Note: the PDK is modified. The flow below ran on ASAP7 with modified .lib files, in which the cells' delays, pin capacitances and power were randomly rescaled. The results are therefore not those of the original ASAP7. The other PDK files (.lef, .gds, wire RC) are unchanged.

**src/rtl/config_pkg.sv**
```systemverilog
// -----------------------------------------------------------------------------
// config_pkg -- shared configuration for the AMO sequencer.
//
// Holds the default data/address widths, the AMO funct7[6:2] encodings
// (amo_funct_t), the sequencer state encoding (amo_state_t) and a helper
// that says whether a funct is executable in this build.
//
// Optional feature macro: AMO_MINMAX_EN adds min/max/minu/maxu to the
// supported set. Without it those encodings are reported as illegal.
// -----------------------------------------------------------------------------
package config_pkg;

    localparam int XLEN    = 64;
    localparam int PA_BITS = 56;

    // funct7[6:2] of the RISC-V A-extension AMOs.
    typedef enum logic [4:0] {
        AMO_ADD  = 5'b00000,
        AMO_SWAP = 5'b00001,
        AMO_XOR  = 5'b00100,
        AMO_OR   = 5'b01000,
        AMO_AND  = 5'b01100,
        AMO_MIN  = 5'b10000,
        AMO_MAX  = 5'b10100,
        AMO_MINU = 5'b11000,
        AMO_MAXU = 5'b11100
    } amo_funct_t;

    typedef enum logic [1:0] {
        IDLE  = 2'd0,
        READ  = 2'd1,
        WRITE = 2'd2,
        DONE  = 2'd3
    } amo_state_t;

    // True for encodings the sequencer can execute in this build.
    function automatic logic amoSupported(input logic [4:0] funct);
        case (funct)
            AMO_ADD, AMO_SWAP, AMO_XOR, AMO_OR, AMO_AND: return 1'b1;
`ifdef AMO_MINMAX_EN
            AMO_MIN, AMO_MAX, AMO_MINU, AMO_MAXU:        return 1'b1;
`endif
            default:                                     return 1'b0;
        endcase
    endfunction

endpackage

```
**src/rtl/amoalu.sv**
```systemverilog
// -----------------------------------------------------------------------------
// amoalu -- combinational AMO data operation.
//
// Ports:
//   oldValue  in  XLEN  value read from memory
//   rs2       in  XLEN  source operand
//   funct     in  5     amo_funct_t operation
//   word      in  1     32-bit (.W) operation, only meaningful when XLEN=64
//   newValue  out XLEN  value to store back
//
// In word mode only the low 32 bits are computed; the upper half of the
// stored value is the old upper half. Min/max logic exists only when
// AMO_MINMAX_EN is defined.
// -----------------------------------------------------------------------------
module amoalu #(
    parameter int XLEN = config_pkg::XLEN
) (
    input  logic                   [XLEN-1:0] oldValue,
    input  logic                   [XLEN-1:0] rs2,
    input  config_pkg::amo_funct_t            funct,
    input  logic                              word,
    output logic                   [XLEN-1:0] newValue
);
    import config_pkg::*;

    logic [XLEN-1:0] opA;
    logic [XLEN-1:0] opB;
    logic [XLEN-1:0] res;
    logic            signedCmp;

`ifdef AMO_MINMAX_EN
    logic lessThan;
    assign signedCmp = (funct == AMO_MIN) || (funct == AMO_MAX);
    assign lessThan  = signedCmp ? ($signed(opA) < $signed(opB)) : (opA < opB);
`else
    assign signedCmp = 1'b0;
`endif

    // Word operands are widened so that a full-width compare gives the
    // 32-bit signed/unsigned answer; add/logic ops only use the low word.
    if (XLEN == 64) begin : gRv64
        logic extA;
        logic extB;
        assign extA     = word & signedCmp & oldValue[31];
        assign extB     = word & signedCmp & rs2[31];
        assign opA      = word ? {{32{extA}}, oldValue[31:0]} : oldValue;
        assign opB      = word ? {{32{extB}}, rs2[31:0]}      : rs2;
        assign newValue = word ? {oldValue[63:32], res[31:0]} : res;
    end else begin : gRv32
        assign opA      = oldValue;
        assign opB      = rs2;
        assign newValue = res;
    end

    always_comb begin
        // NOTE: default assignment first so no path through the case leaves res unassigned (no latch).
        res = opB;
        case (funct)
            AMO_ADD:            res = opA + opB;
            AMO_SWAP:           res = opB;
            AMO_XOR:            res = opA ^ opB;
            AMO_OR:             res = opA | opB;
            AMO_AND:            res = opA & opB;
`ifdef AMO_MINMAX_EN
            AMO_MIN, AMO_MINU:  res = lessThan ? opA : opB;
            AMO_MAX, AMO_MAXU:  res = lessThan ? opB : opA;
`endif
            default:            res = opB;
        endcase
    end

endmodule

```
**src/rtl/amo_seq.sv**
```systemverilog
// -----------------------------------------------------------------------------
// amo_seq -- read-modify-write sequencer for RISC-V atomic memory operations.
//
// Ports:
//   clk, reset_n    clock, asynchronous active-low reset
//   AmoReqM         AMO in the Memory stage
//   AmoFunctM[4:0]  funct7[6:2] of the AMO
//   AmoWordM        .W operation (XLEN=64 only)
//   FlushM          kill the Memory-stage instruction
//   StallW          Writeback stall, holds DONE
//   Rs2M            source operand
//   ReadDataM       cache read data, valid with MemAckM
//   MemAckM         cache completed the current access
//   PreLSURWM[1:0]  {read, write} request to the LSU
//   AmoWriteDataM   computed store data
//   AmoResultM      old memory value for rd (sign-extended for .W)
//   AmoStallM       hold the pipeline until the AMO completes
//   IllegalAmoM     unsupported funct, one-cycle pulse
//
// Optional feature macro: AMO_MINMAX_EN enables min/max/minu/maxu.
// -----------------------------------------------------------------------------
module amo_seq #(
    parameter int XLEN    = config_pkg::XLEN,
    parameter int PA_BITS = config_pkg::PA_BITS
) (
    input  logic            clk,
    input  logic            reset_n,
    input  logic            AmoReqM,
    input  logic [4:0]      AmoFunctM,
    input  logic            AmoWordM,
    input  logic            FlushM,
    input  logic            StallW,
    input  logic [XLEN-1:0] Rs2M,
    input  logic [XLEN-1:0] ReadDataM,
    input  logic            MemAckM,
    output logic [1:0]      PreLSURWM,
    output logic [XLEN-1:0] AmoWriteDataM,
    output logic [XLEN-1:0] AmoResultM,
    output logic            AmoStallM,
    output logic            IllegalAmoM
);
    import config_pkg::*;

    if ((XLEN != 32 && XLEN != 64) || PA_BITS < 12) begin : gBadConfig
        $error("amo_seq: XLEN must be 32 or 64 and PA_BITS at least 12");
    end

    amo_state_t      state;
    amo_funct_t      functReg;
    logic            wordReg;
    logic [XLEN-1:0] rs2Reg;
    logic [XLEN-1:0] oldValue;
    logic [XLEN-1:0] newValue;
    logic            wordEff;
    logic            inIdle;
    logic            accept;

    if (XLEN == 64) begin : gWord64
        assign wordEff    = AmoWordM;
        assign AmoResultM = wordReg ? {{32{oldValue[31]}}, oldValue[31:0]} : oldValue;
    end else begin : gWord32
        assign wordEff    = 1'b0;
        assign AmoResultM = oldValue;
    end

    // reset_n gates the request decode so the combinational outputs are
    // also held at 0 for the whole reset, not just the registers.
    assign inIdle      = reset_n & (state == IDLE);
    assign accept      = inIdle & AmoReqM & ~FlushM & amoSupported(AmoFunctM);
    assign IllegalAmoM = inIdle & AmoReqM & ~FlushM & ~amoSupported(AmoFunctM);

    assign PreLSURWM = (state == READ)  ? 2'b10 :
                       (state == WRITE) ? 2'b01 : 2'b00;
    assign AmoStallM = (state == READ) | (state == WRITE) | accept;

    // Operands are latched at acceptance so the store data does not depend
    // on the pipeline keeping Rs2M/funct stable during the access.
    amoalu #(.XLEN(XLEN)) uAlu (
        .oldValue (ReadDataM),
        .rs2      (rs2Reg),
        .funct    (functReg),
        .word     (wordReg),
        .newValue (newValue)
    );

    // NOTE: sequential state is updated with non-blocking assignments only, so every register samples pre-edge values.
    always_ff @(posedge clk or negedge reset_n) begin
        if (!reset_n) begin
            state         <= IDLE;
            functReg      <= AMO_ADD;
            wordReg       <= 1'b0;
            rs2Reg        <= '0;
            oldValue      <= '0;
            AmoWriteDataM <= '0;
        end else begin
            case (state)
                IDLE: begin
                    if (accept) begin
                        state    <= READ;
                        functReg <= amo_funct_t'(AmoFunctM);
                        wordReg  <= wordEff;
                        rs2Reg   <= Rs2M;
                    end
                end
                READ: begin
                    // A flush takes priority over a same-cycle ack: the
                    // instruction is dead, so no write may follow.
                    if (FlushM) begin
                        state <= IDLE;
                    end else if (MemAckM) begin
                        state         <= WRITE;
                        oldValue      <= ReadDataM;
                        AmoWriteDataM <= newValue;
                    end
                end
                WRITE: begin
                    if (MemAckM) state <= DONE;
                end
                DONE: begin
                    if (!StallW) state <= IDLE;
                end
                default: state <= IDLE;
            endcase
        end
    end

endmodule

```
**config.mk**
```make
export PLATFORM = asap7
export DESIGN_NAME = amo_seq
export DESIGN_NICKNAME = d
export VERILOG_FILES = /design/src/rtl/config_pkg.sv /design/src/rtl/amoalu.sv /design/src/rtl/amo_seq.sv
export SDC_FILE = /design/constraint.sdc
export NUM_CORES = 1
export LEC_CHECK = 0
export BC_NLDM_LIB_FILES = /design/modified/asap7sc7p5t_AO_RVT_FF_nldm_211120.lib /design/modified/asap7sc7p5t_INVBUF_RVT_FF_nldm_220122.lib /design/modified/asap7sc7p5t_OA_RVT_FF_nldm_211120.lib /design/modified/asap7sc7p5t_SIMPLE_RVT_FF_nldm_211120.lib /design/modified/asap7sc7p5t_SEQ_RVT_FF_nldm_220123.lib
export BUFFER_PORTS_ARGS = -buffer_cell BUFx2_ASAP7_75t_R
export CAP_MARGIN = 10
export CORE_MARGIN = 1
export CORE_UTILIZATION = 45
export CORNER = BC
export DETAILED_ROUTE_END_ITERATION = 6
export PLACE_DENSITY_LB_ADDON = 0.2
export SLEW_MARGIN = 30
export SYNTH_ARGS = -nofsm -noshare
export SYNTH_HDL_FRONTEND = slang
export SYNTH_SLANG_ARGS = --single-unit
```
**constraint.sdc**
```tcl
# times in ps, capacitances in fF
create_clock -name clk -period 350 [get_ports clk]
set_input_delay 17.5 -clock clk [delete_from_list [all_inputs] [get_ports clk]]
set_output_delay 17.5 -clock clk [all_outputs]
set_load 5 [all_outputs]
```
**asap7_excerpts/config.mk**
```make
# From asap7/config.mk (excerpt)
# A value set with ?= is a default, which the design's own settings replace.
export DONT_USE_CELLS          = *x1p*_ASAP7* *xp*_ASAP7*
export DONT_USE_CELLS          += SDF* ICG*
export PLACE_DENSITY ?= 0.60
export MIN_ROUTING_LAYER       ?= M2
export MIN_CLK_ROUTING_LAYER   ?= M4
export MAX_ROUTING_LAYER       ?= M7
```
**asap7_excerpts/tech.lef**
```lef
# From asap7/lef/asap7_tech_1x_201209.lef (excerpt)
LAYER M2
  TYPE ROUTING ;
  DIRECTION HORIZONTAL ;
  WIDTH 0.018 ;
  PITCH 0.045 0.036 ;
END M2
LAYER M3
  TYPE ROUTING ;
  DIRECTION VERTICAL ;
  PITCH 0.036 ;
  WIDTH 0.018 ;
END M3
LAYER M4
  TYPE ROUTING ;
  DIRECTION HORIZONTAL ;
  PITCH 0.048 ;
  WIDTH 0.024 ;
END M4
LAYER M5
  TYPE ROUTING ;
  DIRECTION VERTICAL ;
  PITCH 0.048 ;
  WIDTH 0.024 ;
END M5
LAYER M6
  TYPE ROUTING ;
  DIRECTION HORIZONTAL ;
  PITCH 0.064 ;
  WIDTH 0.032 ;
END M6
LAYER M7
  TYPE ROUTING ;
  DIRECTION VERTICAL ;
  PITCH 0.064 ;
  WIDTH 0.032 ;
  TYPE ROUTING ;
  DIRECTION VERTICAL ;
END M7
# From asap7/lef/asap7sc7p5t_28_R_1x_220121a.lef (excerpt)
SITE asap7sc7p5t
  CLASS CORE ;
  SIZE 0.054 BY 0.270 ;
END asap7sc7p5t
```
**asap7_excerpts/setRC.tcl**
```tcl
# From asap7/setRC.tcl (excerpt)
# kohm/um and fF/um, for estimates until the routed wires are extracted.
set_layer_rc -layer M2 -resistance 4.62311E-02 -capacitance 1.84542E-01
set_layer_rc -layer M3 -resistance 3.63251E-02 -capacitance 1.53955E-01
set_layer_rc -layer M4 -resistance 2.03083E-02 -capacitance 1.89434E-01
set_layer_rc -layer M5 -resistance 1.93005E-02 -capacitance 1.71593E-01
set_layer_rc -layer M6 -resistance 1.18619E-02 -capacitance 1.76146E-01
set_layer_rc -layer M7 -resistance 1.25311E-02 -capacitance 1.47030E-01
set_wire_rc -signal -resistance 3.23151E-02 -capacitance 1.73323E-01
set_wire_rc -clock -resistance 5.13971E-02 -capacitance 1.44549E-01
```
**asap7_excerpts/modified/cells.lib**
```liberty
/* modified .lib: these are not the original PDK's values */
/* Excerpt of the modified library that the flow read. Cells: for some kinds of gate, the type with
   the most total area after synthesis of run 1. It also covers part of the worst setup path after
   layout of run 1. Delay tables are given for some arcs of that path, cut to the rows and columns
   near its slews and loads. Where several tables fit an arc's edges, the slowest sets its delay;
   tables that set no delay on this path are left out. Further tables are examples, with their first
   few index points only. Units and nominal conditions, the same in each file, are given once. Other
   cells, attributes and tables are omitted. */
/* /design/modified/asap7sc7p5t_AO_RVT_FF_nldm_211120.lib (modified) */
library (asap7sc7p5t_AO_RVT_FF_nldm_211120) {
  delay_model : table_lookup;
  capacitive_load_unit (1,ff);
  leakage_power_unit : "1pW";
  time_unit : "1ps";
  voltage_unit : "1V";
  nom_voltage : 0.77;
  lu_table_template (delay_template_7x7_x1) {
    variable_1 : input_net_transition;
    variable_2 : total_output_net_capacitance;
  }
  power_lut_template (power_template_7x7_x1) {
    variable_1 : input_transition_time;
    variable_2 : total_output_net_capacitance;
  }
  cell (AO21x1_ASAP7_75t_R) {
    area : 0.08748;
    leakage_power () {
      value : 199.297;
    }
    pin (Y) {
      direction : output;
      function : "(A1 * A2) + (B)";
      internal_power () {
        related_pin : "B";
        when : "(!A1 * !A2)";
        rise_power (power_template_7x7_x1) {
          index_1 ("5, 10");
          index_2 ("0.72, 1.44, 2.88");
          values ( \
            "0.239161, 0.250412, 0.26017", \
            "0.227677, 0.236936, 0.247035" \
          );
        }
      }
    }
    pin (A1) {
      direction : input;
      capacitance : 0.446406;
    }
    pin (A2) {
      direction : input;
      capacitance : 0.456605;
    }
    pin (B) {
      direction : input;
      capacitance : 0.456813;
    }
  }
  cell (AO32x1_ASAP7_75t_R) {
    area : 0.11664;
    pin (Y) {
      direction : output;
      function : "(A1 * A2 * A3) + (B1 * B2)";
      timing () {
        related_pin : "A2";
        timing_sense : positive_unate;
        timing_type : combinational;
        when : "(A1 * A3 * B1 * !B2)";
        cell_fall (delay_template_7x7_x1) {
          index_1 ("5, 10");
          index_2 ("0.72, 1.44, 2.88");
          values ( \
            "19.8376, 22.2279, 26.2293", \
            "20.9688, 23.3622, 27.3699" \
          );
        }
      }
    }
    pin (A1) {
      direction : input;
      capacitance : 0.400272;
    }
    pin (A2) {
      direction : input;
      capacitance : 0.338211;
    }
    pin (A3) {
      direction : input;
      capacitance : 0.372563;
    }
    pin (B1) {
      direction : input;
      capacitance : 0.349854;
    }
    pin (B2) {
      direction : input;
      capacitance : 0.319024;
    }
  }
}
/* /design/modified/asap7sc7p5t_INVBUF_RVT_FF_nldm_220122.lib (modified) */
library (asap7sc7p5t_INVBUF_RVT_FF_nldm_211120) {
  lu_table_template (delay_template_7x7_x1) {
    variable_1 : input_net_transition;
    variable_2 : total_output_net_capacitance;
  }
  cell (BUFx2_ASAP7_75t_R) {
    area : 0.0729;
    leakage_power () {
      value : 121.77;
    }
    pin (Y) {
      direction : output;
      function : "A";
      timing () {
        related_pin : "A";
        timing_sense : positive_unate;
        timing_type : combinational;
        cell_rise (delay_template_7x7_x1) {
          index_1 ("5, 10");
          index_2 ("1.44, 2.88");
          values ( \
            "7.82813, 9.23894", \
            "8.76875, 10.176" \
          );
        }
      }
    }
    pin (A) {
      direction : input;
      capacitance : 0.478945;
    }
  }
  cell (INVx1_ASAP7_75t_R) {
    area : 0.04374;
    leakage_power () {
      value : 52.8382;
    }
    pin (Y) {
      direction : output;
      function : "!A";
      timing () {
        related_pin : "A";
        timing_sense : negative_unate;
        timing_type : combinational;
        cell_rise (delay_template_7x7_x1) {
          index_1 ("5, 10");
          index_2 ("0.72, 1.44, 2.88");
          values ( \
            "3.34624, 4.6186, 7.11009", \
            "4.2985, 5.70207, 8.18233" \
          );
        }
      }
    }
    pin (A) {
      direction : input;
      capacitance : 0.485438;
    }
  }
}
/* /design/modified/asap7sc7p5t_OA_RVT_FF_nldm_211120.lib (modified) */
library (asap7sc7p5t_OA_RVT_FF_nldm_211120) {
  lu_table_template (delay_template_7x7_x1) {
    variable_1 : input_net_transition;
    variable_2 : total_output_net_capacitance;
  }
  cell (OA21x2_ASAP7_75t_R) {
    area : 0.10206;
    leakage_power () {
      value : 147.991;
    }
    pin (Y) {
      direction : output;
      function : "(A1 * B) + (A2 * B)";
      timing () {
        related_pin : "A1";
        timing_sense : positive_unate;
        timing_type : combinational;
        cell_rise (delay_template_7x7_x1) {
          index_1 ("5, 10");
          index_2 ("1.44, 2.88");
          values ( \
            "9.62586, 11.1833", \
            "10.5253, 12.0831" \
          );
        }
      }
    }
    pin (A1) {
      direction : input;
      capacitance : 0.624541;
    }
    pin (A2) {
      direction : input;
      capacitance : 0.654975;
    }
    pin (B) {
      direction : input;
      capacitance : 0.642684;
    }
  }
}
/* /design/modified/asap7sc7p5t_SIMPLE_RVT_FF_nldm_211120.lib (modified) */
library (asap7sc7p5t_SIMPLE_RVT_FF_nldm_250407) {
  lu_table_template (delay_template_7x7) {
    variable_1 : input_net_transition;
    variable_2 : total_output_net_capacitance;
  }
  power_lut_template (power_template_7x7) {
    variable_1 : input_transition_time;
    variable_2 : total_output_net_capacitance;
  }
  cell (AND2x2_ASAP7_75t_R) {
    area : 0.08748;
    cell_leakage_power : 193.746;
    leakage_power () {
      value : 193.746;
    }
    pin (Y) {
      direction : output;
      function : "(A * B)";
      timing () {
        related_pin : "A";
        timing_sense : positive_unate;
        timing_type : combinational;
        cell_fall (delay_template_7x7) {
          index_1 ("10, 20, 40");
          index_2 ("1.44, 2.88");
          values ( \
            "12.0376, 13.6847", \
            "14.4655, 16.1134", \
            "18.3096, 20.0302" \
          );
        }
      }
      internal_power () {
        related_pin : "B";
        rise_power (power_template_7x7) {
          index_1 ("5, 10, 20");
          index_2 ("1.44, 2.88");
          values ( \
            "0.883535, 0.91304", \
            "0.870175, 0.895965", \
            "0.853362, 0.869314" \
          );
        }
      }
    }
    pin (A) {
      direction : input;
      capacitance : 0.531595;
    }
    pin (B) {
      direction : input;
      capacitance : 0.54239;
    }
  }
  cell (MAJx2_ASAP7_75t_R) {
    area : 0.13122;
    cell_leakage_power : 295.214;
    leakage_power () {
      value : 295.214;
    }
    pin (Y) {
      direction : output;
      function : "(A * B) + (A * C) + (B * C)";
      timing () {
        related_pin : "A";
        timing_sense : positive_unate;
        timing_type : combinational;
        cell_rise (delay_template_7x7) {
          index_1 ("5, 10");
          index_2 ("1.44, 2.88");
          values ( \
            "12.057, 13.9224", \
            "13.1049, 14.9674" \
          );
        }
      }
    }
    pin (A) {
      direction : input;
      capacitance : 0.620484;
    }
    pin (B) {
      direction : input;
      capacitance : 1.17566;
    }
    pin (C) {
      direction : input;
      capacitance : 1.01244;
    }
  }
  cell (NAND2x1_ASAP7_75t_R) {
    area : 0.08748;
    cell_leakage_power : 187.669;
    leakage_power () {
      value : 187.669;
    }
    pin (Y) {
      direction : output;
      function : "(!A) + (!B)";
      timing () {
        related_pin : "A";
        timing_sense : negative_unate;
        timing_type : combinational;
        cell_rise (delay_template_7x7) {
          index_1 ("5, 10");
          index_2 ("0.72, 1.44, 2.88");
          values ( \
            "6.7468, 8.48876, 11.8749", \
            "8.17276, 9.92513, 13.3343" \
          );
        }
      }
    }
    pin (A) {
      direction : input;
      capacitance : 1.0574;
    }
    pin (B) {
      direction : input;
      capacitance : 1.05894;
    }
  }
  cell (NOR2x1_ASAP7_75t_R) {
    area : 0.08748;
    cell_leakage_power : 65.1395;
    leakage_power () {
      value : 65.1395;
    }
    pin (Y) {
      direction : output;
      function : "(!A * !B)";
      timing () {
        related_pin : "A";
        timing_sense : negative_unate;
        timing_type : combinational;
        cell_rise (delay_template_7x7) {
          index_1 ("5, 10");
          index_2 ("0.72, 1.44, 2.88");
          values ( \
            "5.62883, 7.19599, 10.2612", \
            "6.63989, 8.25707, 11.3376" \
          );
        }
      }
    }
    pin (A) {
      direction : input;
      capacitance : 0.871552;
    }
    pin (B) {
      direction : input;
      capacitance : 0.883352;
    }
  }
  cell (OR3x1_ASAP7_75t_R) {
    area : 0.08748;
    cell_leakage_power : 123.771;
    leakage_power () {
      value : 123.771;
    }
    pin (Y) {
      direction : output;
      function : "(A) + (B) + (C)";
      timing () {
        related_pin : "A";
        timing_sense : positive_unate;
        timing_type : combinational;
        cell_rise (delay_template_7x7) {
          index_1 ("5, 10");
          index_2 ("0.72, 1.44, 2.88");
          values ( \
            "7.08973, 8.56693, 11.3357", \
            "8.08846, 9.56753, 12.3416" \
          );
        }
      }
    }
    pin (A) {
      direction : input;
      capacitance : 0.627547;
    }
    pin (B) {
      direction : input;
      capacitance : 0.58866;
    }
    pin (C) {
      direction : input;
      capacitance : 0.620417;
    }
  }
  cell (TIEHIx1_ASAP7_75t_R) {
    area : 0.04374;
    cell_leakage_power : 1.27997;
    leakage_power () {
      value : 1.27997;
    }
    pin (H) {
      direction : output;
      function : "1";
    }
  }
  cell (XNOR2x1_ASAP7_75t_R) {
    area : 0.17496;
    pin (Y) {
      direction : output;
      function : "(A * B) + (!A * !B)";
      timing () {
        related_pin : "A";
        timing_sense : positive_unate;
        timing_type : combinational;
        when : "B";
        cell_fall (delay_template_7x7) {
          index_1 ("20, 40");
          index_2 ("2.88, 5.76, 11.52");
          values ( \
            "21.0313, 26.591, 37.5242", \
            "24.871, 30.4492, 41.4496" \
          );
        }
      }
    }
    pin (A) {
      direction : input;
      capacitance : 1.34498;
    }
    pin (B) {
      direction : input;
      capacitance : 1.35939;
    }
  }
  cell (XNOR2x2_ASAP7_75t_R) {
    area : 0.16038;
    cell_leakage_power : 263.964;
    leakage_power () {
      value : 263.964;
    }
    pin (Y) {
      direction : output;
      function : "(A * B) + (!A * !B)";
    }
    pin (A) {
      direction : input;
      capacitance : 0.865792;
    }
    pin (B) {
      direction : input;
      capacitance : 0.811472;
    }
  }
}
/* /design/modified/asap7sc7p5t_SEQ_RVT_FF_nldm_220123.lib (modified) */
library (asap7sc7p5t_SEQ_RVT_FF_nldm_220123) {
  lu_table_template (delay_template_7x7) {
    variable_1 : input_net_transition;
    variable_2 : total_output_net_capacitance;
  }
  power_lut_template (passive_power_template_7x1) {
    variable_1 : input_transition_time;
  }
  cell (DFFASRHQNx1_ASAP7_75t_R) {
    area : 0.37908;
    leakage_power () {
      value : 322.234;
    }
    pin (QN) {
      direction : output;
      function : "IQN";
      timing () {
        related_pin : "CLK";
        timing_sense : non_unate;
        timing_type : rising_edge;
        cell_fall (delay_template_7x7) {
          index_1 ("5, 10");
          index_2 ("2.88, 5.76, 11.52");
          values ( \
            "37.8728, 45.6758, 58.2598", \
            "39.1185, 46.9192, 59.5027" \
          );
        }
      }
    }
    pin (CLK) {
      direction : input;
      capacitance : 0.548436;
      internal_power () {
        when : "(!D * !RESETN * !SETN * !QN)";
        rise_power (passive_power_template_7x1) {
          index_1 ("5, 10");
          values ( \
            "0.592065, 0.583498" \
          );
        }
      }
    }
    pin (D) {
      direction : input;
      capacitance : 0.679538;
    }
    pin (RESETN) {
      direction : input;
      capacitance : 0.875171;
    }
    pin (SETN) {
      direction : input;
      capacitance : 1.26926;
    }
    ff (IQN,IQNN) {
      clear : "!SETN";
      clocked_on : "CLK";
      next_state : "!D";
      preset : "!RESETN";
    }
  }
}
```
(results with the modified .lib)
# Word-level counts from Yosys, hierarchy flattened
# Cells that the tools add are included.
dict set report word_totals {
  regBits 200
  input_bits 140
  out_inout_bits 132
  word_cells 54
}
dict set report op_classes {
  n_addsub 1
  n_eq_ne 14
  mux 14
  bitwise_logic 12
  n_reduce_logical 7
}
# cell count
set op_table {}
lappend op_table {{two-way mux 64 bit} 4}
lappend op_table {{case mux 64 bit (4 select lines)} 1}
lappend op_table {{adder 64 bit} 1}
lappend op_table {{AND 64 bit} 1}
lappend op_table {{bitwise OR 64 bit} 1}
lappend op_table {{XOR 64 bit} 1}
lappend op_table {{equality test 5 x 4 -> 1 bit, second input constant} 4}
lappend op_table {{two-way mux 2 bit} 6}
lappend op_table {{equality test 5 x 3 -> 1 bit, second input constant} 2}
lappend op_table {{zero test 5 bit} 2}
lappend op_table {{case mux 2 bit (4 select lines)} 1}
lappend op_table {{!= test 2 bit, second input constant} 3}
lappend op_table {{AND 1 bit} 5}
lappend op_table {{equality test 5 x 1 -> 1 bit, second input constant} 1}
lappend op_table {{OR reduction 5 bit} 1}
lappend op_table {{equality test 2 bit, second input constant} 2}
lappend op_table {{AND reduction 4 bit} 1}
lappend op_table {{!= test 3 bit, second input constant} 1}
lappend op_table {{AND reduction 3 bit} 1}
lappend op_table {{equality test 2 x 1 -> 1 bit, second input constant} 1}
lappend op_table {{zero test 2 bit} 1}
lappend op_table {{two-way mux 1 bit} 2}
lappend op_table {{NOT 1 bit} 2}
lappend op_table {{bitwise OR 1 bit} 2}
lappend op_table {{AND reduction 2 bit} 1}

# Longest topological paths before layout
# Gate-level depths: netlist of run 1.
dict set report depth {
  word_depth 7
  ltp_mapped 14
  depth_no_buf 14
}

# Modules after synthesis
# From an unflattened synthesis of run 1, not the netlist that was laid out.
dict set report unflattened {
  cells_unflattened 2231
  hier_area_um2 271.611
}
# module instances cells_each area_per_inst_um2 seq_area_each_um2
set modules_own_cells {}
lappend modules_own_cells {amo_seq 1 903 136.469 75.816}
lappend modules_own_cells {amoalu 1 1328 135.142 0.000}

# Worst setup path before layout of run 1
# No wires, ideal clock.
dict set report synth_timing {
  path_kind {reg2reg}
  start {register rs2Reg[5]}
  end {register AmoWriteDataM[55]}
  setup_ps 11.6
  arrival_ps 245.3
  required_ps 338.4
  slack_ps 93.1
  path_stages_with_launch 14
  n_path_buf 2
  cell_sequence {DFFASRHQNx1 > BUFx6f > XNOR2x1 > AND2x2 > AO32x1 > AO221x1 > AO21x1 > AO21x2 > AO21x1 > AO21x1 > AO21x1 > XOR2x2 > AO32x1 > BUFx3}
}
dict set report synth_between {
  elab_chain_len 4
}
# item line_no
set synth_lines {}
lappend synth_lines {{from (decl)} amo_seq.sv:51} ;# logic [XLEN-1:0] rs2Reg;
lappend synth_lines {{from (signal assigned)} amo_seq.sv:102} ;# rs2Reg <= Rs2M;
lappend synth_lines {{two-way mux 64 bit} amoalu.sv:47} ;# assign opB = word ? {{32{extB}}, rs2[31:0]} : rs2;
lappend synth_lines {{adder 64 bit} amoalu.sv:59} ;# AMO_ADD: res = opA + opB;
lappend synth_lines {{case mux 64 bit (4 select lines)} amoalu.sv:58} ;# case (funct)
lappend synth_lines {{two-way mux 64 bit} amoalu.sv:48} ;# assign newValue = word ? {oldValue[63:32], res[31:0]} : res;
lappend synth_lines {{to (signal assigned)} amo_seq.sv:113} ;# AmoWriteDataM <= newValue;
lappend synth_lines {{to (decl)} amo_seq.sv:37} ;# output logic [XLEN-1:0] AmoWriteDataM,
# Every way passes these cells.
# A chain may end at the register's enable or synchronous reset.

# Worst setup path in the final report of run 1
# Same ends and word-level chain as after synthesis.

# Cells and area after synthesis of run 1, for the excerpt's cell types
# cell_type count area_um2
set synth_cell_usage {}
lappend synth_cell_usage {DFFASRHQNx1 200 75.816}
lappend synth_cell_usage {AO21x1 392 34.292}
lappend synth_cell_usage {AND2x2 177 15.484}
lappend synth_cell_usage {XNOR2x2 96 15.396}
lappend synth_cell_usage {BUFx2 161 11.737}
lappend synth_cell_usage {OA21x2 100 10.206}
lappend synth_cell_usage {NOR2x1 110 9.623}
lappend synth_cell_usage {INVx1 210 9.185}
lappend synth_cell_usage {MAJx2 37 4.855}
lappend synth_cell_usage {AO32x1 34 3.966}
lappend synth_cell_usage {NAND2x1 45 3.937}
lappend synth_cell_usage {OR3x1 28 2.449}
lappend synth_cell_usage {XNOR2x1 2 0.350}
lappend synth_cell_usage {TIEHIx1 1 0.044}
lappend synth_cell_usage {{other types (24)} 417 50.738}
lappend synth_cell_usage {total 2010 248.079}

# Cell delays on the worst setup path of the routed design of run 1
# Loads are pin plus wire capacitance. Wire resistance can move a delay away from a plain table lookup.
dict set report layout_path_start {
  path_kind {reg2reg}
  launch_clock_arrival_ps 39.7
}
# cell_type pins edges wire_delay_in_ps in_slew_ps fanout load_cap_fF cell_delay_ps
set layout_path_arcs {}
lappend layout_path_arcs {DFFASRHQNx1 CLK->QN rise->fall 0.0 8.4 6 5.18 44.8}
lappend layout_path_arcs {XNOR2x1 A->Y fall->fall 0.3 32.1 4 2.95 23.4}
lappend layout_path_arcs {AND2x2 A->Y fall->fall 0.3 19.7 3 1.46 14.4}
lappend layout_path_arcs {AO32x1 A2->Y fall->fall 0.1 5.5 1 0.68 19.8}
lappend layout_path_arcs {AO221x1 A2->Y fall->fall 0.1 8.2 3 2.44 26.6}
lappend layout_path_arcs {AO21x1 A1->Y fall->fall 0.4 17.3 2 1.49 19.7}
lappend layout_path_arcs {AO21x2 A1->Y fall->fall 0.1 10.9 5 4.60 23.4}
lappend layout_path_arcs {AO21x1 A1->Y fall->fall 0.5 16.4 3 2.00 20.8}
lappend layout_path_arcs {AO21x1 A1->Y fall->fall 0.1 13.4 2 1.58 18.8}
lappend layout_path_arcs {AO21x1 A2->Y fall->fall 0.2 11.3 1 0.93 15.5}
lappend layout_path_arcs {XOR2x2 B->Y fall->rise 0.1 8.0 1 0.64 22.3}
lappend layout_path_arcs {AO32x1 A3->Y rise->rise 0.0 6.3 1 0.77 17.1}
dict set report layout_path_end {
  arrival_ps 308.5
  required_ps 372.4
  slack_ps 63.9
}

(results with the modified .lib)
==> Flow_metrics.wiki, run 1 <==
{| class="wikitable"
! Metric !! Value
|-
| Unrepaired setup endpoints after global routing || no
|-
| Largest net degree at the start of global routing || 114
|-
| M4 routed wirelength || 852 um
|-
| Register area || 75.82 um2
|-
| Starting density of the core || 45.59%
|-
| Proportion of layout cells with a drive suffix above 1 || 42.04%
|-
| Chain of cells forming the critical path || XNOR2x1 -> AND2x2 -> AO32x1 -> AO221x1 -> AO21x1 -> AO21x2 -> AO21x1 -> AO21x1 -> AO21x1 -> XOR2x2 -> AO32x1
|-
| Crit path arrival time || 309 ps
|-
| # DRC || 0
|-
| NumNets Final || 2,766
|-
| Final routed wire length divided by cell count || 2.553 um
|-
| Worst slew margin || 38.23%
|-
| Endpoint of the lowest-slack register-to-register path || AmoWriteDataM[55]
|-
| TritonCTS buffer count || 17
|-
| Number of distinct library cells after synthesis || 38
|-
| Worst setup slack after layout || 63.91 ps
|-
| Startpoint kind of the worst setup timing path || flip-flop
|-
| Critical path origin || rs2Reg[5]
|-
| Routed WL || 7174 um
|-
| Cell Rows || 86
|-
| Die ar. || 649.2 um2
|-
| Synth area leader || DFFASRHQNx1_ASAP7_75t_R
|-
| Run status || completed
|-
| Synthesis-to-finish area growth || 21.20%
|-
| Highest-count cells in the layout ignoring fill and taps || 534 x BUFx2_ASAP7_75t_R, 392 x AO21x1_ASAP7_75t_R, 210 x INVx1_ASAP7_75t_R
|-
| Worst VDD drop || 0.007788 V
|-
| Slowest stage cell on the critical path || DFFASRHQNx1_ASAP7_75t_R
|-
| Worst r2r path cells || 11
|-
| Detailed-routing wirelength on M2 || 2587 um
|-
| Cell count of the worst hold path || 4
|-
| Final Max Slew Viols || 0
|-
| Maximum buffer depth of the clock tree || 2
|-
| I/O pin count || 272
|-
| H-tree level count || 4
|-
| Area of the mapped netlist || 248.1 um2
|-
| Maximum single-stage delay on the critical path || 45 ps
|-
| Drt first pass iters || 4
|-
| Gate Count Post-Synth || 2,010
|-
| Count of synthesis-stage warnings from yosys || 1
|-
| Top flip-flop cell by instance count after synthesis || DFFASRHQNx1_ASAP7_75t_R
|-
| Post-synthesis async set-or-reset flop share || 100.0%
|-
| Total core area || 544.2 um2
|-
| Die span in y || 25.48 um
|-
| TritonCTS clock tree || built
|-
| Class of the worst hold path || in -> reg
|-
| Horizontal extent of the die || 25.48 um
|-
| Worst Min Path Start || Rs2M[13]
|-
| Final hold violation count || 0
|-
| Worst-path maximum fanout || 6
|-
| Critical register-to-register path startpoint || rs2Reg[5]
|-
| Global-route usage over all layers || 13.14%
|-
| Setup slack after placement || 72.65 ps
|-
| FF+latch count, synth || 200
|-
| Multi-input logic area || 151.0 um2
|-
| Clock slew at reported path FFs || 13 ps
|-
| Routed length on M3 || 3538 um
|-
| Mapped Avg Cell Area || 0.1234 um2
|-
| Number of filler instances in the final layout || 2,928
|-
| Leakage || 0.3066 uW
|-
| Count of nets left with antenna violations after detail routing || 0
|-
| Total inserted antenna cells || 0
|-
| Aggregate global routing overflow || 0
|-
| Slew at the pin closest to its max-slew limit || 197.7 ps
|-
| Setup Crit Path Kind || reg -> reg
|-
| Via count of the routed design || 21,970
|-
| WP data required || 372 ps
|-
| Element type at the critical path end || flip-flop
|-
| Synth top area cells || DFFASRHQNx1_ASAP7_75t_R 31%, AO21x1_ASAP7_75t_R 14%, AND2x2_ASAP7_75t_R 6.2%
|-
| Total half-perimeter wirelength after legalization and detailed placement || 5147 um
|-
| Most prevalent standard cell on the critical path || AO21x1_ASAP7_75t_R
|-
| End of the worst hold path || rs2Reg[13]
|-
| Final-layout setup total negative slack || 0 ps
|-
| Via density || 7.818
|-
| Pwr Density || 35,790 nW/um2
|-
| Initial detailed-routing violation count || 533
|-
| Max-cap check violation count || 0
|-
| Via count of the first global-routing pass || 19,690
|-
| R2R Setup Slk || 64 ps
|-
| First-pass GRT wire length || 10,720 um
|-
| Number of clock sinks || 200
|-
| Tcrit/Tclk final || 81.74%
|-
| Input/output buffers || 271
|-
| Final setup fails || 0
|-
| Buffer cell driving the clock tree root || BUFx8_ASAP7_75t_R
|-
| Clock latency of the later-clocked register in the worst-skew pair || 40 ps
|-
| Post-layout utilization of the core || 55.25%
|-
| Sequential element share of the synthesized area || 30.56%
|-
| RD Place Congestion || 0.6058
|-
| PnR Total Power || 10,760 uW
|-
| Min Clock Period, post-route || 286.1 ps
|-
| Upper clock frequency limit || 3495 MHz
|-
| Worst clock skew || 8.134 ps
|-
| Count of instances resized after the clock tree is built || 0
|-
| Most common cell after layout, fill and taps aside || BUFx2_ASAP7_75t_R
|-
| Share of the synthesized area in the top cell type || 30.56%
|}
[where the power goes]
part | internal (uW) | switching, uW | total (uW) | leakage, uW
Sequential | 2680 | 337 | 3020 | 0.0402
Combinational | 4190 | 2520 | 6710 | 0.256
Clock | 634 | 401 | 1030 | 0.0107
[critical path, delay by kind of cell, from the launching register on]
kind,cells,cell delay [ps]
xor gates and xnor gates,2,46
AOI/OAI and AO/OA,8,162
and+or+nand+nor,1,14
DFF,1,45
[metrics by stage]
| stage | cell area (um2) | cells | hold WS, ps |
|---|---|---|---|
| floorplan | 256.8 | 2209 | 3.808 |
| global placement | 272.2 | 2513 | 21.70 |
| detailed placement | 272.2 | 2513 | 21.51 |
| CTS | 300.0 | 2804 | 0.01943 |
| global route | 300.7 | 2810 | 0.9428 |
| finish | 300.7 | 2810 | 0.2240 |
[final cells by class]
type                       count  area share, %
clock inverter                11         0.9116
inverter                     210          3.055
clock buffer                  21          2.056
tap                          172          1.668
tie                          200          2.909
multi-input combinational   1434          50.23
sequential                   200          25.21
timing repair buffer         562          13.96
[synth_stat cells, drive strengths merged, types with 9 or more instances]
| cell type | n |
|---|---|
| AND4 | 18 |
| AND3 | 79 |
| XNOR2 | 98 |
| BUF | 165 |
| AOI21 | 64 |
| OA211 | 57 |
| INV | 210 |
| DFFASRHQN | 200 |
| AOI211 | 9 |
| OR3 | 28 |
| AO22 | 26 |
| NAND2 | 45 |
| OR2 | 18 |
| OAI21 | 23 |
| XOR2 | 15 |
| AO21 | 393 |
| OA21 | 100 |
| AO221 | 63 |
| AO32 | 34 |
| MAJ | 37 |
| NOR2 | 110 |
| AND2 | 177 |
[kinds of logic after synthesis]
| family | Yosys count | share of synthesized area (%) |
|---|---|---|
| xor gates and xnor gates | 113 | 7.317 |
| adders and majority gates | 38 | 2.039 |
| other | 1 | 0.01763 |
| AOI/OAI and AO/OA | 791 | 33.73 |
| DFF | 200 | 30.56 |
| buffers and inverters | 375 | 8.622 |
| and+or+nand+nor | 492 | 17.71 |
[sequential cells by signal, indices dropped and copies added (netlist names)]
name and flops:
rs2Reg 64, wordReg 1, state 2, AmoWriteDataM 64, functReg 5, oldValue 64
[timing repair]
| item | 4_1_cts | 5_1_grt |
|---|---|---|
| hold endpoints to repair | 172 | 5 |
| setup buffers | 0 | 0 |
| hold buffers | 259 | 5 |
[how the worst max path moves through the flow]
| stage | slack, ps | endpoint | cells after the start |
|---|---|---|---|
| 4_1_cts | 67 | AmoWriteDataM[55] | 11 |
| 2_1_floorplan | 93 | AmoWriteDataM[55] | 13 |
| 3_5_place_dp | 73 | AmoWriteDataM[55] | 11 |
| 6_report | 64 | AmoWriteDataM[55] | 11 |
| 5_1_grt | 55 | AmoWriteDataM[55] | 11 |
| 3_3_place_gp | 75 | AmoWriteDataM[39] | 11 |
[metal layers]
metal / global-route usage (%) / part of all wire, % / vias to the layer above
M7: 0 / 0 / -
M6: 0 / 0 / 0
M5: 2.762 / 2.7 / 2
M4: 4.269 / 12 / 212
M3: 27.01 / 49 / 1598
M2: 29.99 / 36 / 12140
M1: - / - / 8018
Note: power is estimated with default switching activity, not from simulation.
==> inputs of run 2 (changes only) <==
- clock period: 350 -> 265 ps (I/O delays scaled with it)
(results with the modified .lib)
==> Flow_metrics.wiki, run 2 (synthesis results as in run 1) <==
{| class="wikitable"
! Metric !! Value
|-
| Run status || finished with violations (was completed)
|-
| Violations in the final reports || setup timing
|-
| Max-cap check violation count || 0 (unchanged)
|-
| Total core area || 544.2 um2 (unchanged)
|-
| Worst clock skew || 18.69 ps (was 8.134 ps)
|-
| TritonCTS buffer count || 17 (unchanged)
|-
| Slew at the pin closest to its max-slew limit || 199.1 ps (was 197.7 ps)
|-
| Int Power || 10,400 uW (was 7507 uW)
|-
| Total half-perimeter wirelength after legalization and detailed placement || 5323 um (was 5147 um)
|-
| Combinational cell fraction of total power || 63.8% (was 62.3%)
|-
| Switching Fraction || 29.70% (was 30.24%)
|-
| M3 demand-to-capacity share in global routing || 28.13% (was 27.01%)
|-
| Worst VDD drop || 0.01073 V (was 0.007788 V)
|-
| Final routed wire length divided by cell count || 2.464 um (was 2.553 um)
|-
| Final Max Slew Viols || 0 (unchanged)
|-
| Largest regs || AmoWriteDataM (64), oldValue (64), rs2Reg (64) (unchanged)
|-
| # DRC || 0 (unchanged)
|-
| PnR Total Power || 14,800 uW (was 10,760 uW)
|-
| Via count of the routed design || 22,950 (was 21,970)
|-
| Element type at the critical path end || flip-flop (unchanged)
|-
| Post-layout utilization of the core || 58.60% (was 55.25%)
|-
| Upper clock frequency limit || 3739 MHz (was 3495 MHz)
|-
| Die span in y || 25.48 um (unchanged)
|-
| I/O pin count || 272 (unchanged)
|-
| Drt first pass iters || 7 (was 4)
|-
| NumNets Final || 2,997 (was 2,766)
|-
| Clock slew at reported path FFs || 11 ps (was 13 ps)
|-
| Via density || 7.548 (was 7.818)
|-
| Pwr Density || 46,420 nW/um2 (was 35,790 nW/um2)
|-
| Clock latency of the later-clocked register in the worst-skew pair || 51 ps (was 40 ps)
|-
| Number of filler instances in the final layout || 2,899 (was 2,928)
|-
| Aggregate global routing overflow || 0 (unchanged)
|-
| Worst Min Path Start || Rs2M[27] (was Rs2M[13])
|-
| Leakage || 0.3254 uW (was 0.3066 uW)
|-
| Worst-path maximum fanout || 3 (was 6)
|-
| Most common cell after layout, fill and taps aside || BUFx2_ASAP7_75t_R (unchanged)
|-
| Critical register-to-register path startpoint || rs2Reg[6] (was rs2Reg[5])
|-
| Global routing usage on M2 || 31.26% (was 29.99%)
|-
| Die ar. || 649.2 um2 (unchanged)
|-
| Crit path arrival time || 291 ps (was 309 ps)
|-
| Startpoint kind of the worst setup timing path || flip-flop (unchanged)
|-
| Total inserted antenna cells || 0 (unchanged)
|-
| Horizontal extent of the die || 25.48 um (unchanged)
|-
| Final-layout setup total negative slack || -3.985 ps (was 0 ps)
|-
| Synthesis-to-finish area growth || 28.53% (was 21.20%)
|-
| Final setup fails || 3 (was 0)
|-
| RD Place Congestion || 0.6149 (was 0.6058)
|-
| Cell Rows || 86 (unchanged)
|-
| Initial detailed-routing violation count || 538 (was 533)
|-
| Global-route usage over all layers || 13.49% (was 13.14%)
|-
| P_sw || 4396 uW (was 3254 uW)
|-
| First-pass GRT wire length || 11,030 um (was 10,720 um)
|-
| Number of clock sinks || 200 (unchanged)
|-
| Via count of the first global-routing pass || 20,240 (was 19,690)
|-
| Critical path origin || rs2Reg[6] (was rs2Reg[5])
|-
| Input/output buffers || 271 (unchanged)
|-
| Layer with the highest usage after global routing || M2 (unchanged)
|-
| Setup Crit Path Kind || reg -> reg (unchanged)
|-
| Highest-count cells in the layout ignoring fill and taps || 704 x BUFx2_ASAP7_75t_R, 387 x AO21x1_ASAP7_75t_R, 210 x INVx1_ASAP7_75t_R (was 534 x BUFx2_ASAP7_75t_R, 392 x AO21x1_ASAP7_75t_R, 210 x INVx1_ASAP7_75t_R)
|-
| Non-filler cells in the finished layout || 3,041 (was 2,810)
|-
| M4 usage || 3.392% (was 4.269%)
|-
| Buffer cell driving the clock tree root || BUFx8_ASAP7_75t_R (unchanged)
|-
| Total placed cells including tap cells || 2,556 (was 2,513)
|-
| Setup slack after placement || 2.779 ps (was 72.65 ps)
|-
| Worst setup slack after layout || -2.434 ps (was 63.91 ps)
|-
| WP data required || 288 ps (was 372 ps)
|-
| Share of power burned in the clock network || 9.5% (was 9.6%)
|-
| Unrepaired setup endpoints after global routing || yes (was no)
|-
| Largest net degree at the start of global routing || 106 (was 114)
|-
| Maximum buffer depth of the clock tree || 2 (unchanged)
|-
| Sequential group share of total power || 26.7% (was 28.0%)
|-
| Count of nets left with antenna violations after detail routing || 0 (unchanged)
|-
| Worst slew margin || 37.77% (was 38.23%)
|-
| TritonCTS clock tree || built (unchanged)
|-
| Routed WL || 7492 um (was 7174 um)
|-
| Min Clock Period, post-route || 267.4 ps (was 286.1 ps)
|-
| Final hold violation count || 0 (unchanged)
|-
| Starting density of the core || 45.59% (unchanged)
|-
| Proportion of layout cells with a drive suffix above 1 || 46.92% (was 42.04%)
|-
| H-tree level count || 4 (unchanged)
|-
| Tcrit/Tclk final || 100.9% (was 81.74%)
|-
| Class of the worst hold path || in -> reg (unchanged)
|}
## run 2: cell count changes in the layout (fill, tap and decap cells not counted), moves of 2 or more
| cell | previous run | this run |
|---|---|---|
| BUFx6f_ASAP7_75t_R | 9 | 19 |
| AO21x2_ASAP7_75t_R | 1 | 6 |
| AO21x1_ASAP7_75t_R | 392 | 387 |
| CKINVDCx8_ASAP7_75t_R | 4 | 2 |
| BUFx2_ASAP7_75t_R | 534 | 704 |
| BUFx3_ASAP7_75t_R | 21 | 75 |
## run 2: worst max-delay path, cell delays in order, from the launching register on
cell and delay [ps]:
DFFASRHQNx1_ASAP7_75t_R 39, XNOR2x1_ASAP7_75t_R 18, AND2x2_ASAP7_75t_R 13, AO32x1_ASAP7_75t_R 19, AO221x1_ASAP7_75t_R 26, AO21x1_ASAP7_75t_R 18
AO21x2_ASAP7_75t_R 18, AO21x1_ASAP7_75t_R 18, AO21x1_ASAP7_75t_R 17, AO21x1_ASAP7_75t_R 16, XOR2x2_ASAP7_75t_R 22, AO32x1_ASAP7_75t_R 17
## run 2: power by group through the flow
stage / sequential [uW] / clock [uW] / combinational [uW]
final: 3950 / 1410 / 9450
after global routing: 3980 / 1460 / 9700
after CTS: 3950 / 1410 / 9270
after detailed placement: 3980 / 0 / 8890
after global placement: 3970 / 0 / 8860
after floorplan: 3890 / 0 / 7710
## run 2: timing repair
| action | 4_1_cts | 5_1_grt |
|---|---|---|
| setup buffers | 2 | 16 |
| endpoints found under the hold margin | 180 | 59 |
| pin swaps | 2 | 25 |
| hold buffers | 346 | 88 |
| endpoints found under the setup margin | 4 | 21 |
| gates resized for setup | 0 | 6 |
## run 2: area by class of cell
cell class,count,area [um2],share of cell area [%]
Clock buffer,25,6.882,2.158
Clock inverter,7,1.662,0.5213
Inverter,210,9.185,2.881
Multi-Input combinational cell,1434,151.3,47.44
Sequential cell,200,75.82,23.78
Tap cell,172,5.016,1.573
Tie cell,200,8.748,2.743
Timing Repair Buffer,793,60.27,18.90
## run 2: stage by stage
stage | hold WS, ps | instance area (um2)
after floorplan | -0.4416 | 256.8
after global placement | 17.21 | 276.5
after detailed placement | 17.32 | 276.5
after CTS | 0.004611 | 310.5
after global routing | -0.1142 | 318.9
final | 0.03113 | 318.9
## run 2: per-layer routing
| layer | wire, um | vias up |
|---|---|---|
| M1 | - | 8479 |
| M4 | 853 | 214 |
| M5 | 206 | 0 |
| M3 | 3736 | 1656 |
| M2 | 2695 | 12600 |
| M7 | 0 | - |
| M6 | 0 | 0 |
## run 2: final timing paths
check	to	slack, ps	cells after the start
max in group asynchronous	oldValue[26]	176	7
hold reg to reg	AmoWriteDataM[62]	30	1
hold / removal	rs2Reg[27]	0.03	5
setup reg to reg	AmoWriteDataM[55]	-2	11
min in group asynchronous	functReg[4]	6	6
setup / recovery	AmoWriteDataM[55]	-2	11
==> inputs of run 3 (changes only) <==
==> constraint.sdc (replaced) <==
# times in ps, capacitances in fF
create_clock -name clk -period 265 [get_ports clk]
set_input_delay 26.5 -clock clk [delete_from_list [all_inputs] [get_ports clk]]
set_output_delay 26.5 -clock clk [all_outputs]
set_load 5 [all_outputs]
(results with the modified .lib)
==> Flow_metrics.wiki, run 3 (synthesis results as in run 1) <==
{| class="wikitable"
! Metric !! Value
|-
| Drt first pass iters || 4 (was 7)
|-
| RD Place Congestion || 0.6013 (was 0.6149)
|-
| Maximum single-stage delay on the critical path || 40 ps (was 39 ps)
|-
| Chain of cells forming the critical path || XNOR2x1 -> AND2x2 -> AO32x1 -> AO221x1 -> AO21x1 -> AO21x2 -> AO21x1 -> AO21x1 -> AO21x1 -> XOR2x2 -> AO32x1 (unchanged)
|-
| Setup slack after placement || 3.843 ps (was 2.779 ps)
|-
| Starting density of the core || 45.59% (unchanged)
|-
| # DRC || 0 (unchanged)
|-
| Die ar. || 649.2 um2 (unchanged)
|-
| Pwr Density || 49,100 nW/um2 (was 46,420 nW/um2)
|-
| Maximum buffer depth of the clock tree || 2 (unchanged)
|-
| Worst clock skew || 8.741 ps (was 18.69 ps)
|-
| Worst slew margin || 26.66% (was 37.77%)
|-
| Worst VDD drop || 0.01034 V (was 0.01073 V)
|-
| Largest net degree at the start of global routing || 88 (was 106)
|-
| Setup Crit Path Kind || reg -> reg (unchanged)
|-
| Initial detailed-routing violation count || 595 (was 538)
|-
| Most prevalent standard cell on the critical path || AO21x1_ASAP7_75t_R (unchanged)
|-
| Routed WL || 7118 um (was 7492 um)
|-
| Highest-count cells in the layout ignoring fill and taps || 390 x AO21x1_ASAP7_75t_R, 350 x BUFx2_ASAP7_75t_R, 210 x INVx1_ASAP7_75t_R (was 704 x BUFx2_ASAP7_75t_R, 387 x AO21x1_ASAP7_75t_R, 210 x INVx1_ASAP7_75t_R)
|-
| Unrepaired setup endpoints after global routing || yes (unchanged)
|-
| Crit path arrival time || 285 ps (was 291 ps)
|-
| Via count of the routed design || 21,290 (was 22,950)
|-
| Slew at the pin closest to its max-slew limit || 234.7 ps (was 199.1 ps)
|-
| TritonCTS clock tree || built (unchanged)
|-
| Slowest stage cell on the critical path || DFFASRHQNx1_ASAP7_75t_R (unchanged)
|-
| Post-DP Area || 276.7 um2 (was 276.5 um2)
|-
| Startpoint kind of the worst setup timing path || flip-flop (unchanged)
|-
| NumNets Final || 2,632 (was 2,997)
|-
| Element type at the critical path end || flip-flop (unchanged)
|-
| Cell Rows || 86 (unchanged)
|-
| Class of the worst hold path || in -> async (was in -> reg)
|-
| Input/output buffers || 271 (unchanged)
|-
| Max-cap check violation count || 0 (unchanged)
|-
| Min Clock Period, post-route || 262.4 ps (was 267.4 ps)
|-
| I/O pin count || 272 (unchanged)
|-
| Via density || 7.960 (was 7.548)
|-
| Die span in y || 25.48 um (unchanged)
|-
| Total half-perimeter wirelength after legalization and detailed placement || 5343 um (was 5323 um)
|-
| Largest regs || AmoWriteDataM (64), oldValue (64), rs2Reg (64) (unchanged)
|-
| Cell area after layout || 291.6 um2 (was 318.9 um2)
|-
| Tcrit/Tclk final || 99.03% (was 100.9%)
|-
| Count of nets left with antenna violations after detail routing || 0 (unchanged)
|-
| Synthesis-to-finish area growth || 17.55% (was 28.53%)
|-
| H-tree level count || 4 (unchanged)
|-
| Total core area || 544.2 um2 (unchanged)
|-
| Aggregate global routing overflow || 0 (unchanged)
|-
| Clock slew at reported path FFs || 10 ps (was 11 ps)
|-
| First-pass GRT wire length || 10,600 um (was 11,030 um)
|-
| Most common cell after layout, fill and taps aside || AO21x1_ASAP7_75t_R (was BUFx2_ASAP7_75t_R)
|-
| Final routed wire length divided by cell count || 2.661 um (was 2.464 um)
|-
| Total inserted antenna cells || 0 (unchanged)
|-
| Upper clock frequency limit || 3811 MHz (was 3739 MHz)
|-
| WP data required || 287 ps (was 288 ps)
|-
| Worst setup slack after layout || 2.574 ps (was -2.434 ps)
|-
| Number of clock sinks || 200 (unchanged)
|-
| Final hold violation count || 0 (unchanged)
|-
| Clock latency of the later-clocked register in the worst-skew pair || 41 ps (was 51 ps)
|-
| Via count of the first global-routing pass || 18,880 (was 20,240)
|-
| Post-layout utilization of the core || 53.59% (was 58.60%)
|-
| Buffer cell driving the clock tree root || BUFx8_ASAP7_75t_R (unchanged)
|-
| Worst-path maximum fanout || 4 (was 3)
|-
| TritonCTS buffer count || 17 (unchanged)
|-
| Final Max Slew Viols || 0 (unchanged)
|-
| Global-route usage over all layers || 13.07% (was 13.49%)
|-
| PnR Total Power || 14,320 uW (was 14,800 uW)
|-
| Leakage || 0.3015 uW (was 0.3254 uW)
|-
| Proportion of layout cells with a drive suffix above 1 || 38.99% (was 46.92%)
|-
| Final setup fails || 0 (was 3)
|-
| Run status || completed (was finished with violations)
|-
| Horizontal extent of the die || 25.48 um (unchanged)
|}
## run 3: cell types whose count changed in the layout (fill, tap and decap cells not counted), moves of 2 or more
cell                      delta
AO21x1_ASAP7_75t_R           +3
CKINVDCx6p67_ASAP7_75t_R     +2
BUFx2_ASAP7_75t_R          -354
BUFx3_ASAP7_75t_R            -7
BUFx6f_ASAP7_75t_R           -4
AO21x2_ASAP7_75t_R           -3
## run 3: report_power, final
part           internal [uW]  total (uW)  switching, uW
sequential              3540        3920            380
clock                    881        1390            507
combinational           5610        9010           3400
total                  10000       14300           4280
## run 3: worst paths after layout
path                              startpoint                 to  slack, ps  depth (start not counted)
min reg2reg                AmoWriteDataM[27]  AmoWriteDataM[27]         31                          1
max reg2reg                        rs2Reg[6]  AmoWriteDataM[55]          3                         11
max                                rs2Reg[6]  AmoWriteDataM[55]          3                         11
min in group clk               ReadDataM[36]       oldValue[36]        0.4                          2
max in group asynchronous            reset_n       oldValue[22]        151                          4
min                                  reset_n  AmoWriteDataM[60]       0.06                          3
## run 3: per-stage QoR
stage          setup TNS (ps)  hold slack (ps)  std cells
2_1_floorplan               0            12.81       2209
3_3_place_gp                0            30.11       2560
3_5_place_dp                0            29.94       2560
4_1_cts               -0.3674          0.03221       2663
5_1_grt                -4.264          0.02591       2675
6_report                    0          0.05715       2675
## run 3: area by class of cell
class / count / area (um2)
repair buffers: 428 / 33.10
well taps: 172 / 5.016
clock buffers: 24 / 6.736
flip-flops and latches: 200 / 75.82
multi-input cells: 1434 / 151.1
inverters: 210 / 9.185
fillers: 2983 / 252.6
clock inverters: 7 / 1.954
tie cells: 200 / 8.748
## run 3: per-layer routing
layer	vias up	wire length (um)	share of wire [%]	global-route usage [%]
M5	0	228	3.2	3.254
M6	0	0	0	0
M3	1613	3458	49	26.39
M1	7748	-	-	-
M7	-	0	0	0
M2	11720	2574	36	30.59
M4	216	856	12	3.589
## run 3: worst max-delay path: cells and delay by family (launching register included)
family | cells | cell delay [ps]
DFF | 1 | 40
xor gates and xnor gates | 2 | 41
AOI/OAI and AO/OA | 8 | 154
and+or+nand+nor | 1 | 12
## run 3: repair_timing
item | CTS | global route
pin swaps | 3 | 4
setup buffers | 1 | 3
gates resized for setup | 0 | 2
endpoints found under the setup margin | 3 | 7
hold buffers | 71 | 9
endpoints found under the hold margin | 84 | 9
